--- src/rtl/hold_arbiter_pkg.sv ---
// Shared types and helpers for the CPU-HOLD bus-ownership arbiter.
package hold_arb_pkg;

    typedef enum logic [2:0] {
        IDLE,
        WAIT_ACK,
        GRANT,
        RELEASE,
        CPU_GAP
    } arb_state_e;

    // Width of a requester index; never below one bit.
    function automatic int idx_width(input int n);
        return (n <= 2) ? 1 : $clog2(n);
    endfunction

endpackage

--- src/rtl/hold_arbiter_if.sv ---
// Request/grant and CPU HOLD/HLDA handshake between the arbiter and the system.
interface hold_arbiter_if
    import hold_arb_pkg::*;
#(
    parameter int NREQ = 4
);
    logic [NREQ-1:0]            REQ;
    logic                       HLDA;
    logic                       HOLD;
    logic [NREQ-1:0]            GNT;
    logic [idx_width(NREQ)-1:0] OWNER;
    logic                       BUSY;

    modport master (
        input  REQ,
        input  HLDA,
        output HOLD,
        output GNT,
        output OWNER,
        output BUSY
    );

    modport slave (
        output REQ,
        output HLDA,
        input  HOLD,
        input  GNT,
        input  OWNER,
        input  BUSY
    );
endinterface

--- src/rtl/hold_arbiter_rr_pick.sv ---
// Combinational round-robin picker: first set request at or after ptr, wrapping.
module rr_pick
    import hold_arb_pkg::*;
#(
    parameter int NREQ = 4,
    localparam int IW  = idx_width(NREQ)
) (
    input  logic [NREQ-1:0] req,
    input  logic [IW-1:0]   ptr,
    output logic [IW-1:0]   winner,
    output logic            valid
);

    logic [NREQ-1:0] rot;
    logic [IW-1:0]   off;
    logic [IW:0]     sum;

    always_comb begin
        rot   = NREQ'({req, req} >> ptr);
        off   = '0;
        valid = 1'b0;
        // Descending scan so the smallest offset from ptr wins.
        for (int k = NREQ - 1; k >= 0; k--) begin
            if (rot[k]) begin
                off   = IW'(k);
                valid = 1'b1;
            end
        end
        sum = {1'b0, ptr} + {1'b0, off};
        if (sum >= (IW + 1)'(NREQ)) begin
            sum = sum - (IW + 1)'(NREQ);
        end
        winner = sum[IW-1:0];
    end

endmodule

--- src/rtl/hold_arbiter.sv ---
// Shares the 8088 bus between the CPU and NREQ external masters via HOLD/HLDA,
// with round-robin selection, bounded tenure and a guaranteed CPU gap.
module hold_arbiter
    import hold_arb_pkg::*;
#(
    parameter int NREQ       = 4,
    parameter int MAX_TENURE = 16,
    parameter int GAP        = 2
) (
    input logic          CLK,
    input logic          RESET,
    hold_arbiter_if.master bus
);

    localparam int IW  = idx_width(NREQ);
    localparam int TCW = $clog2(MAX_TENURE + 1);
    localparam int GCW = (GAP > 0) ? $clog2(GAP + 1) : 1;

    arb_state_e      state_q, state_d;
    logic            hold_q, hold_d;
    logic [NREQ-1:0] gnt_q, gnt_d;
    logic [IW-1:0]   owner_q, owner_d;
    logic            busy_q, busy_d;
    logic [IW-1:0]   ptr_q, ptr_d;
    logic [TCW-1:0]  tcnt_q, tcnt_d;
    logic [GCW-1:0]  gcnt_q, gcnt_d;

    logic [IW-1:0]   pick_idx;
    logic            pick_valid;
    logic [IW:0]     ptr_inc;
    logic [IW-1:0]   ptr_next;

    rr_pick #(.NREQ(NREQ)) u_pick (
        .req    (bus.REQ),
        .ptr    (ptr_q),
        .winner (pick_idx),
        .valid  (pick_valid)
    );

    assign ptr_inc  = {1'b0, pick_idx} + (IW + 1)'(1);
    assign ptr_next = (ptr_inc == (IW + 1)'(NREQ)) ? '0 : ptr_inc[IW-1:0];

    always_comb begin
        state_d = state_q;
        hold_d  = hold_q;
        gnt_d   = gnt_q;
        owner_d = owner_q;
        busy_d  = busy_q;
        ptr_d   = ptr_q;
        tcnt_d  = tcnt_q;
        gcnt_d  = gcnt_q;
        case (state_q)
            IDLE: begin
                if (|bus.REQ) begin
                    state_d = WAIT_ACK;
                    hold_d  = 1'b1;
                    busy_d  = 1'b1;
                end
            end
            WAIT_ACK: begin
                if (bus.HLDA) begin
                    if (pick_valid) begin
                        state_d = GRANT;
                        gnt_d   = NREQ'(1) << pick_idx;
                        owner_d = pick_idx;
                        ptr_d   = ptr_next;
                        tcnt_d  = '0;
                    end else begin
                        state_d = RELEASE;
                        hold_d  = 1'b0;
                    end
                end
            end
            GRANT: begin
                // Lost HLDA, withdrawn request and expired tenure all release alike.
                if (!bus.HLDA || !bus.REQ[owner_q] || tcnt_q == TCW'(MAX_TENURE - 1)) begin
                    state_d = RELEASE;
                    gnt_d   = '0;
                    hold_d  = 1'b0;
                end else begin
                    tcnt_d = tcnt_q + TCW'(1);
                end
            end
            RELEASE: begin
                if (!bus.HLDA) begin
                    if (GAP == 0) begin
                        state_d = IDLE;
                        busy_d  = 1'b0;
                    end else begin
                        state_d = CPU_GAP;
                        gcnt_d  = '0;
                    end
                end
            end
            CPU_GAP: begin
                if (gcnt_q == GCW'(GAP - 1)) begin
                    state_d = IDLE;
                    busy_d  = 1'b0;
                end else begin
                    gcnt_d = gcnt_q + GCW'(1);
                end
            end
            default: begin
                state_d = IDLE;
                hold_d  = 1'b0;
                gnt_d   = '0;
                busy_d  = 1'b0;
            end
        endcase
    end

    always_ff @(posedge CLK) begin
        if (RESET) begin
            state_q <= IDLE;
            hold_q  <= 1'b0;
            gnt_q   <= '0;
            owner_q <= '0;
            busy_q  <= 1'b0;
            ptr_q   <= '0;
            tcnt_q  <= '0;
            gcnt_q  <= '0;
        end else begin
            state_q <= state_d;
            hold_q  <= hold_d;
            gnt_q   <= gnt_d;
            owner_q <= owner_d;
            busy_q  <= busy_d;
            ptr_q   <= ptr_d;
            tcnt_q  <= tcnt_d;
            gcnt_q  <= gcnt_d;
        end
    end

    assign bus.HOLD  = hold_q;
    assign bus.GNT   = gnt_q;
    assign bus.OWNER = owner_q;
    assign bus.BUSY  = busy_q;

endmodule

--- src/flat_wrapper.sv ---
// flat-port wrapper written by rule: the top's interface ports become plain ports
module hold_arbiter_flat import hold_arb_pkg::*;
#(
    parameter int NREQ       = 4,
    parameter int MAX_TENURE = 16,
    parameter int GAP        = 2
)
  (CLK, RESET, bus_REQ, bus_HLDA, bus_HOLD, bus_GNT, bus_OWNER, bus_BUSY);
  hold_arbiter_if #(.NREQ(NREQ)) bus_i ();
  input logic CLK;
  input logic RESET;
  input wire logic [$bits(bus_i.REQ)-1:0] bus_REQ;
  input wire logic [$bits(bus_i.HLDA)-1:0] bus_HLDA;
  output wire logic [$bits(bus_i.HOLD)-1:0] bus_HOLD;
  output wire logic [$bits(bus_i.GNT)-1:0] bus_GNT;
  output wire logic [$bits(bus_i.OWNER)-1:0] bus_OWNER;
  output wire logic [$bits(bus_i.BUSY)-1:0] bus_BUSY;
  assign bus_i.REQ = bus_REQ;
  assign bus_i.HLDA = bus_HLDA;
  assign bus_HOLD = bus_i.HOLD;
  assign bus_GNT = bus_i.GNT;
  assign bus_OWNER = bus_i.OWNER;
  assign bus_BUSY = bus_i.BUSY;
  hold_arbiter #(.NREQ(NREQ), .MAX_TENURE(MAX_TENURE), .GAP(GAP)) u_core (.CLK(CLK), .RESET(RESET), .bus(bus_i));
endmodule
--- config.mk ---
export PLATFORM = ihp-sg13g2
export DESIGN_NAME = hold_arbiter_flat
export DESIGN_NICKNAME = d
export VERILOG_FILES = /design/src/rtl/hold_arbiter_pkg.sv /design/src/rtl/hold_arbiter_if.sv /design/src/rtl/hold_arbiter_rr_pick.sv /design/src/rtl/hold_arbiter.sv /design/src/flat_wrapper.sv
export SDC_FILE = /design/constraint.sdc
export NUM_CORES = 1
export LEC_CHECK = 0
export CORE_ASPECT_RATIO = 0.8
export CORE_MARGIN = 20
export CORE_UTILIZATION = 26
export CTS_CLUSTER_DIAMETER = 40
export CTS_CLUSTER_SIZE = 4
export DETAILED_ROUTE_END_ITERATION = 12
export DONT_BUFFER_PORTS = 1
export HOLD_SLACK_MARGIN = 0.08
export PLACE_DENSITY = 0.44
export SYNTH_ARGS = -nofsm -noshare
export SYNTH_HDL_FRONTEND = slang
export SYNTH_SLANG_ARGS = --single-unit
--- constraint.sdc ---
create_clock -name CLK -period 2.3 [get_ports CLK]
set_input_delay 0.575 -clock CLK [delete_from_list [all_inputs] [get_ports CLK]]
set_output_delay 0.575 -clock CLK [all_outputs]
set_load 0.01 [all_outputs]
==> results of run 1 <==
==> layout make-up <==
cell class / instances / area [µm²] / area share
Timing Repair Buffer: 7 / 50.80 / 0.01909
Multi-Input combinational cell: 134 / 1343 / 0.5044
Clock buffer: 5 / 72.58 / 0.02727
Inverter: 13 / 70.76 / 0.02658
Sequential cell: 20 / 979.8 / 0.3681
Tie cell: 20 / 145.2 / 0.05453
==> cells by family after synthesis <==
logic type	count (synthesis)
compound gates	54
buf+inv	23
flops	20
mux	2
other cells	1
simple gates	78
==> layout by cell type (no fill, tap or decap) <==
cell / n
a21o_1: 4
or4_2: 1
nand2_2: 1
nor2b_1: 13
or2_1: 5
o21ai_1: 22
dfrbpq_1: 20
tiehi: 20
inv_1: 13
or3_1: 2
nor4_1: 1
and4_2: 1
buf_1: 7
nor3_1: 1
and2_1: 4
a221oi_1: 8
nor2_1: 9
and4_1: 1
nand3b_1: 2
and3_1: 2
a21oi_1: 20
nor3_2: 1
nand2_1: 13
nand2b_1: 5
nand3_1: 8
buf_4: 5
nand4_1: 5
mux2_1: 1
nor2_2: 2
mux4_1: 1
or4_1: 1
==> worst min path at each step <==
stage,depth (start not counted),slack (ps),start,end
final,2,270,u_core.tcnt_q[4]$_SDFFE_PP0P_,u_core.tcnt_q[4]$_SDFFE_PP0P_
after global routing,2,290,u_core.tcnt_q[4]$_SDFFE_PP0P_,u_core.tcnt_q[4]$_SDFFE_PP0P_
after CTS,2,270,u_core.tcnt_q[4]$_SDFFE_PP0P_,u_core.tcnt_q[4]$_SDFFE_PP0P_
after detailed placement,2,260,u_core.tcnt_q[4]$_SDFFE_PP0P_,u_core.tcnt_q[4]$_SDFFE_PP0P_
after global placement,2,270,u_core.tcnt_q[4]$_SDFFE_PP0P_,u_core.tcnt_q[4]$_SDFFE_PP0P_
after floorplan,2,250,u_core.tcnt_q[4]$_SDFFE_PP0P_,u_core.tcnt_q[4]$_SDFFE_PP0P_
==> metal layers <==
metal | global-route usage | up-vias | part of all wire
Metal1 | - | 669 | -
Metal2 | 0.07900 | 560 | 0.42
Metal3 | 0.07468 | 14 | 0.56
Metal4 | 0 | 0 | 0.017
Metal5 | 0 | - | 0
==> worst reg2reg max path, stage delays in order, from the launching register on <==
cell and delay, ps:
dfrbpq_1 220, buf_1 130, nor3_2 250, and4_2 260
buf_1 180, nand2_1 90, a221oi_1 160
==> per-stage QoR <==
| step | hold slack [ps] | instance area, µm² | std cells | power, mW |
|---|---|---|---|---|
| 4_1_cts | 274.6 | 2662 | 199 | 0.7459 |
| 2_1_floorplan | 247.8 | 2685 | 197 | 0.5776 |
| 3_5_place_dp | 262.5 | 2589 | 194 | 0.5871 |
| 3_3_place_gp | 265.0 | 2589 | 194 | 0.5889 |
| 6_report | 271.3 | 2662 | 199 | 0.7380 |
| 5_1_grt | 290.9 | 2662 | 199 | 0.7730 |
==> state kept, by name, indices dropped and copies added, names as in the netlist <==
signal            flops
u_core.bus.BUSY       1
u_core.bus.GNT        4
u_core.bus.HOLD       1
u_core.bus.OWNER      2
u_core.gcnt_q         2
u_core.ptr_q          2
u_core.state_q        3
u_core.tcnt_q         5
==> report_power, final <==
group	switching [mW]	internal (mW)
registers	0.00956	0.487
logic	0.0512	0.0343
clock network	0.0758	0.0799
==> out/results.ini, run 1 <==
[global_routing]
grtUsageTotal=0.03842
grt_pass1_vias=1321
grt_overflow_total=0
grt_pass1_wl_um=8128
grt_start_max_net_pins=20
antenna_found_initial=0

[layout]
drive_above_1_share=0.05528
diodes=0
area_delta_synth_final_pct=4.487
num-nets-final=208
n_fill_cell=641
final_util=0.2899

[power_and_ir_drop]
leakagePower_nw=411.1
ir_drop_v=0.003096
powerDensity_nw_per_um2=277.3

[setup_path]
reg2reg_from=u_core.state_q[2]$_SDFFE_PP0P_
critPathMaxStageDelay_ps=260
required_ps=2340
cp_top_family=simple AND/OR/NAND/NOR gates
start_kind=register
cpMostUsedCell=buf_1
path_cells=buf_1 > nor3_2 > and4_2 > buf_1 > nand2_1 > a221oi_1
r2r_slack_ps=870
slowest_stage=and4_2
cp_num_cells=6
setup.worst_path.start=u_core.state_q[2]$_SDFFE_PP0P_
cp_num_buf_inv=2
rr_worst_depth=6
crit_end=u_core.tcnt_q[1]$_SDFFE_PP0P_
cp_data_arrival_time_ps=1470
critical_path.max_fanout=8
r2r_end=u_core.tcnt_q[1]$_SDFFE_PP0P_
path_class=register to register
end_kind=register

[clock_tree]
cts_tree=built
cts-resized-gates=0
hold_buffers=0
htreeDepth=2
cts_inserted_buffers=5
clk_latency_ps=190
clockBufferDepth=2
cts.sinks=20
clkSlewWorstSetupHoldPaths_ps=40
cts_setup_buffers=0
root_buffer=buf_4

[detailed_routing]
drc=0
wl_um=4942
first_pass_iters=4
wl_metal4_um=82
final_antenna_net_count=0
vias_per_cell=6.246
drt_iter0_drc=111
wl_metal2_um=2100
wl_metal3_um=2759
avgRoutedWirePerCell_um=24.83
vias=1243

[timing]
finalWorstSetupSlack_ps=869.8
worst_slew_pin_slew_ps=293.7
finalSetupTns_ps=0
period_share=0.6218
slew_headroom=0.8829
hold_viol_final=0
drv_slew=0
final.setup_skew_ps=3.047
fin_crit_ps=1430
finalSetupViolations=0
drv_fanout=0
rsz0062_at_grt=no
fmax_mhz=699.2

[synthesis]
avgSynthCellArea_um2=14.31
synth_cell_types=33
synth-simple-area-share=0.2899
synthTopCellsByArea=dfrbpq_1, o21ai_1, a21oi_1
synth_seq_cells=20
syn_inst=178
ys.flop_type=dfrbpq_1
synth_comb_area_leader=simple AND/OR/NAND/NOR gates
synth_area_um2=2547
synth.most_common_cell=o21ai_1
synth_top_area_share=0.3846
synth-compound-area-share=0.2151
yosys.area.top_type=dfrbpq_1
yosysWarningCount=1
ys_seq_area_frac=0.3846
netlist_top_cells_count=o21ai_1, a21oi_1, dfrbpq_1
muxShareOfSynthArea=0.02208
synth_xor_area_frac=0

[floorplan]
core_area_um2=9181
ios=15
die_y_um=128.5
die_w_um=150.7
start_util=0.2775
nWellTaps=0
die-area_um2=19370
num_rows=22

[placed_design]
io_buffers=0
gp_congestion=0.4791
dp_slack_ps=774.6
dpl.hpwl_um=3725

[status]
status=finished clean

[hold_path]
hp-class=register to register

[run]
drv_cap=0

(Power assumes the default switching activity.)
==> run 2: changes to the inputs <==
- ABC_AREA: not set -> 1
- clock period: 2.3 -> 1.5 ns (I/O delays scaled with it)
==> out/results.ini, run 2 <==
[layout]
register_area_um2=979.8  ; unchanged
multiInputGateArea_um2=1325  ; -1.4%
n_fill_cell=634  ; -1.1%
area_delta_synth_final_pct=8.406
layout_commonest_cell=nand2_1
diodes=0  ; unchanged
num-nets-final=235  ; +13%
largest_reg_flops=5  ; unchanged
fin_cells=226  ; +14%
final_util=0.2982  ; +0.008325
top_register=u_core.tcnt_q
most-common-layout-cells=nand2_1, nor2_1, dfrbpq_1, tiehi, a21oi_1
drive_above_1_share=0.1372  ; +0.08189

[synthesis]
synth_area_um2=2504  ; -1.7%
syn_inst=201  ; +13%
ys.flop_type=dfrbpq_1
synth_cell_types=25  ; -24%
ys_seq_area_frac=0.3913  ; +0.006689
yosysWarningCount=1  ; unchanged
synth.most_common_cell=nand2_1
netlist_top_cells_count=nand2_1, nor2_1, dfrbpq_1, a21oi_1, inv_1
synthTopCellsByArea=dfrbpq_1, nand2_1, nor2_1
avgSynthCellArea_um2=12.46  ; -13%
synth_seq_cells=20  ; unchanged
synth_top_area_share=0.3913  ; +0.006689
yosys.area.top_type=dfrbpq_1

[power_and_ir_drop]
powerDensity_nw_per_um2=731.7  ; +160%
ir_drop_v=0.004484  ; +45%
leakagePower_nw=403.5  ; -1.8%
p_total_mw=1.986  ; +170%

[timing]
fin_hold_ws_ps=240.6  ; -30.71 ps
worst_slew_pin_slew_ps=245.4  ; -48.32 ps
rsz0062_at_grt=no
fmax_mhz=752.1  ; +7.6%
drv_fanout=0  ; unchanged
finalSetupViolations=0  ; unchanged
slew_headroom=0.9021  ; +0.01927
finalSetupTns_ps=0  ; unchanged
final.setup_skew_ps=1.889  ; -1.159 ps
drv_slew=0  ; unchanged
fin_crit_ps=1330  ; -100.6 ps
hold_viol_final=0  ; unchanged
period_share=0.8864  ; +0.2646

[run]
drv_cap=0  ; unchanged

[setup_path]
end_kind=register
critical_path.max_fanout=7  ; -1
r2r_slack_ps=170  ; -700 ps
path_cells=inv_4 > nand2_1 > nand3_1 > nand2_1 > nand2_2 > nor3_2 > nand2_1 > nand2_2 > inv_4 > o21ai_1 > nor2_1
cp_data_arrival_time_ps=1400  ; -70 ps
cpMostUsedCell=nand2_1
required_ps=1570  ; -770 ps
cp_top_family=simple AND/OR/NAND/NOR gates
cp_num_buf_inv=2  ; unchanged
slowest_stage=dfrbpq_1
start_kind=register
path_class=register to register
critPathMaxStageDelay_ps=290  ; +30 ps

[floorplan]
nWellTaps=0  ; unchanged
start_util=0.2751  ; -0.002351
die-area_um2=19130  ; -1.2%
ios=15  ; unchanged
core_area_um2=9101  ; -0.87%
die_y_um=127.8  ; -0.59%
die_w_um=149.7  ; -0.63%
num_rows=22  ; unchanged

[clock_tree]
hold_buffers=0  ; unchanged
cts-resized-gates=0  ; unchanged
cts_setup_buffers=0  ; unchanged
htreeDepth=2  ; unchanged
clkSlewWorstSetupHoldPaths_ps=40  ; about the same
cts_tree=built
cts_inserted_buffers=5  ; unchanged
cts.sinks=20  ; unchanged
root_buffer=buf_4
clockBufferDepth=2  ; unchanged
clk_latency_ps=180  ; about the same

[detailed_routing]
drc=0  ; unchanged
wl_um=4435  ; -10%
vias=1250  ; +0.56%
drt_iter0_drc=41  ; -63%
avgRoutedWirePerCell_um=19.62  ; -21%
first_pass_iters=4  ; unchanged
final_antenna_net_count=0  ; unchanged
vias_per_cell=5.531  ; -11%

[hold_path]
hp-class=input pin to register

[placed_design]
placed_cells=221  ; +14%
gp_congestion=0.4721  ; -1.5%
io_buffers=0  ; unchanged
dpl.hpwl_um=3653  ; -1.9%

[global_routing]
grt_overflow_total=0  ; unchanged
grtUsageTotal=0.03421  ; -0.004212
grt_pass1_wl_um=7293  ; -10%
antenna_found_initial=0  ; unchanged
grt_pass1_vias=1269  ; -3.9%
grt_start_max_net_pins=10  ; -50%

[status]
status=finished clean

run 2: changes by cell type after synthesis, sizes merged, moves of 4 or more:
cell	previous run	this run
nand2	14	67
nand4	5	0
or2	5	0
inv	13	23
o21ai	22	9
nor3	2	9
a221oi	8	0
nor2	11	29
nand3	8	15
buf	10	3
nor2b	13	2
a21o	4	0
run 2: worst paths after layout:
path,cells after the start,from,endpoint
min,1,RESET,u_core.tcnt_q[1]$_SDFFE_PP0P_
max,11,u_core.ptr_q[0]$_SDFFE_PP0P_,u_core.bus.GNT[1]$_SDFFE_PP0P_
min reg2reg,2,u_core.tcnt_q[4]$_SDFFE_PP0P_,u_core.tcnt_q[4]$_SDFFE_PP0P_
max reg2reg,11,u_core.ptr_q[0]$_SDFFE_PP0P_,u_core.bus.GNT[1]$_SDFFE_PP0P_
run 2: worst reg2reg max path: stages, from the launching register on:
cell and delay [ps]:
dfrbpq_1 290, inv_4 80, nand2_1 50, nand3_1 90, nand2_1 80, nand2_2 100
nor3_2 130, nand2_1 130, nand2_2 90, inv_4 50, o21ai_1 90, nor2_1 50
run 2: through the flow:
step / cell area [µm²] / setup slack (ps)
after global routing: 2714 / 36.39
final: 2714 / 170.4
after floorplan: 2642 / 318.1
after CTS: 2703 / 141.8
after global placement: 2631 / 100.6
after detailed placement: 2631 / 128.4
run 2: report_power, final:
part	switching, mW	internal (mW)
clock	0.115	0.122
sequential	0.103	0.886
combinational	0.486	0.274
run 2: layout make-up:
| class | instances | area share |
|---|---|---|
| Tie cell | 20 | 0.05348 |
| Inverter | 23 | 0.06016 |
| Multi-Input combinational cell | 154 | 0.4880 |
| Sequential cell | 20 | 0.3610 |
| Clock buffer | 5 | 0.02674 |
| Timing Repair Buffer | 4 | 0.01070 |
run 2: kinds of logic after synthesis:
logic type	share of synthesized area
and+or+nand+nor	0.4188
AOI/OAI and AO/OA	0.09420
buffers and inverters	0.08116
DFF	0.3913
xor gates and xnor gates	0.01159
other	0.002899
run 2: per-layer routing:
layer   share of wire  GRT usage  routed length [µm]
Metal5         0.0011          0                   5
Metal4          0.012          0                  54
Metal3           0.52    0.06511                2295
Metal2           0.47    0.07217                2079
==> run 3: changes to the inputs <==
- PLACE_DENSITY: 0.44 -> not set
==> out/results.ini, run 3 (same netlist as run 2, synthesis figures left out) <==
[status]
status=finished clean

[setup_path]
r2r_end=u_core.bus.GNT[1]$_SDFFE_PP0P_
end_kind=register
slowest_stage=nand3_1
cp_data_arrival_time_ps=1380  ; -20 ps
required_ps=1580  ; about the same
rr_worst_depth=11  ; unchanged
start_kind=register
critPathMaxStageDelay_ps=260  ; -30 ps
path_cells=nand3_1 > inv_2 > nand2_2 > nor2_2 > nand3_1 > inv_2 > nor2b_2 > nand2_2 > inv_4 > o21ai_1 > nor2_1
critical_path.max_fanout=6  ; -1
reg2reg_from=u_core.state_q[1]$_SDFFE_PP0P_
path_class=register to register
r2r_slack_ps=200  ; +30 ps
setup.worst_path.start=u_core.state_q[1]$_SDFFE_PP0P_

[layout]
most-common-layout-cells=nand2_1, nor2_1, dfrbpq_1, tiehi, a21oi_1
n_fill_cell=644  ; +1.6%
area_delta_synth_final_pct=7.971
layout_commonest_cell=nand2_1
top_register=u_core.tcnt_q
diodes=0  ; unchanged
num-nets-final=235  ; unchanged
largest_reg_flops=5  ; unchanged
drive_above_1_share=0.1327  ; -0.004425

[hold_path]
hold_path_startpoint=RESET
holdPathEnd=u_core.ptr_q[0]$_SDFFE_PP0P_
hp-class=input pin to register
worstHoldPathCells=1  ; unchanged

[timing]
rsz0062_at_grt=no
period_share=0.8675  ; -0.01885
fmax_mhz=768.5  ; +2.2%
fin_crit_ps=1301  ; -28.28 ps
final.setup_skew_ps=4.468  ; +2.579 ps
fin_hold_ws_ps=229.6  ; -11.01 ps
hold_viol_final=0  ; unchanged
drv_slew=0  ; unchanged
slew_headroom=0.8990  ; -0.003110
drv_fanout=0  ; unchanged
finalSetupViolations=0  ; unchanged
finalSetupTns_ps=0  ; unchanged
worst_slew_pin_slew_ps=253.2  ; +7.799 ps

[global_routing]
grtUsageTotal=0.03432  ; +0.0001067
grt_pass1_wl_um=7336  ; +0.59%
grt_pass1_vias=1277  ; +0.63%
grt_overflow_total=0  ; unchanged
grt_start_max_net_pins=10  ; unchanged
antenna_found_initial=0  ; unchanged

[power_and_ir_drop]
p_int_mw=1.281  ; about the same
ir_drop_v=0.007271  ; +62%
pwr-share-comb=0.376  ; -0.006
clkPwrFrac=0.125  ; +0.005
switching_power_uw=689.9  ; -2.0%
powerDensity_nw_per_um2=729.3  ; -0.33%
swShare=0.3499  ; -0.004541
leakagePower_nw=401.9  ; -0.42%
p_seq_frac=0.499  ; about the same

[detailed_routing]
wl_metal3_um=1849  ; -19%
drt_iter0_drc=50  ; +22%
first_pass_iters=4  ; unchanged
wl_metal2_um=2337  ; +12%
vias_per_cell=5.496  ; -0.64%
wl_um=4229  ; -4.6%
avgRoutedWirePerCell_um=18.71  ; -4.6%
final_antenna_net_count=0  ; unchanged
wl_metal4_um=42  ; -22%
drc=0  ; unchanged
vias=1242  ; -0.64%

[floorplan]
start_util=0.2751  ; unchanged
die_w_um=149.7  ; unchanged
num_rows=22  ; unchanged
ios=15  ; unchanged
die_y_um=127.8  ; unchanged
core_area_um2=9101  ; unchanged
die-area_um2=19130  ; unchanged
nWellTaps=0  ; unchanged

[clock_tree]
cts_tree=built
cts.sinks=20  ; unchanged
htreeDepth=2  ; unchanged
cts_inserted_buffers=5  ; unchanged
clkSlewWorstSetupHoldPaths_ps=40  ; about the same
clk_latency_ps=190  ; about the same
clockBufferDepth=2  ; unchanged
cts-resized-gates=0  ; unchanged
hold_buffers=0  ; unchanged
cts_setup_buffers=0  ; unchanged
root_buffer=buf_4

[placed_design]
dpl.hpwl_um=3422  ; -6.3%
io_buffers=0  ; unchanged
gp_congestion=0.4622  ; -2.1%

[run]
drv_cap=0  ; unchanged

-- run 3: how the worst max path moves through the flow --
stage                                           to  cells after the start
floorplan           u_core.bus.GNT[0]$_SDFFE_PP0P_                     10
global placement    u_core.bus.GNT[2]$_SDFFE_PP0P_                     10
detailed placement  u_core.bus.GNT[2]$_SDFFE_PP0P_                     10
CTS                 u_core.bus.GNT[1]$_SDFFE_PP0P_                     11
global route        u_core.bus.GNT[0]$_SDFFE_PP0P_                     12
finish              u_core.bus.GNT[1]$_SDFFE_PP0P_                     11
-- run 3: routing by layer --
layer,share of wire,GRT usage,up-vias
Metal3,0.44,0.05631,18
Metal5,0,0,-
Metal2,0.55,0.08424,538
Metal4,0.0099,0,0
Metal1,-,-,686
-- run 3: final cells by class --
class                      instances  area, µm²  area share
multi-input combinational        154       1314      0.4859
inverter                          23      163.3     0.06040
clock buffer                       5      72.58     0.02685
timing repair buffer               4      29.03     0.01074
tie                               20      145.2     0.05369
sequential                        20      979.8      0.3624
-- run 3: critical path: cells and delay by family (launching register included) --
| kind | cells | cell delay [ps] |
|---|---|---|
| AOI/OAI and AO/OA | 1 | 90 |
| buffers and inverters | 3 | 200 |
| DFF | 1 | 250 |
| and+or+nand+nor | 7 | 630 |
-- run 3: stage by stage --
step                cells    util  power, mW  setup WS [ps]  cell area [µm²]
floorplan             220       -      1.592          318.1             2642
global placement      221  0.2891      1.732          185.1             2631
detailed placement    221  0.2891      1.739          159.8             2631
CTS                   226  0.2970      1.990          185.3             2703
global route          226  0.2970      2.142          13.44             2703
finish                226  0.2970      1.972          198.7             2703
-- run 3: power by group through the flow --
| stage | sequential (mW) | clock [mW] | combinational, mW |
|---|---|---|---|
| after floorplan | 0.960 | 0 | 0.632 |
| after global placement | 1.00 | 0 | 0.732 |
| after detailed placement | 1.00 | 0 | 0.739 |
| after CTS | 0.991 | 0.254 | 0.745 |
| after global routing | 1.00 | 0.275 | 0.864 |
| final | 0.984 | 0.246 | 0.741 |
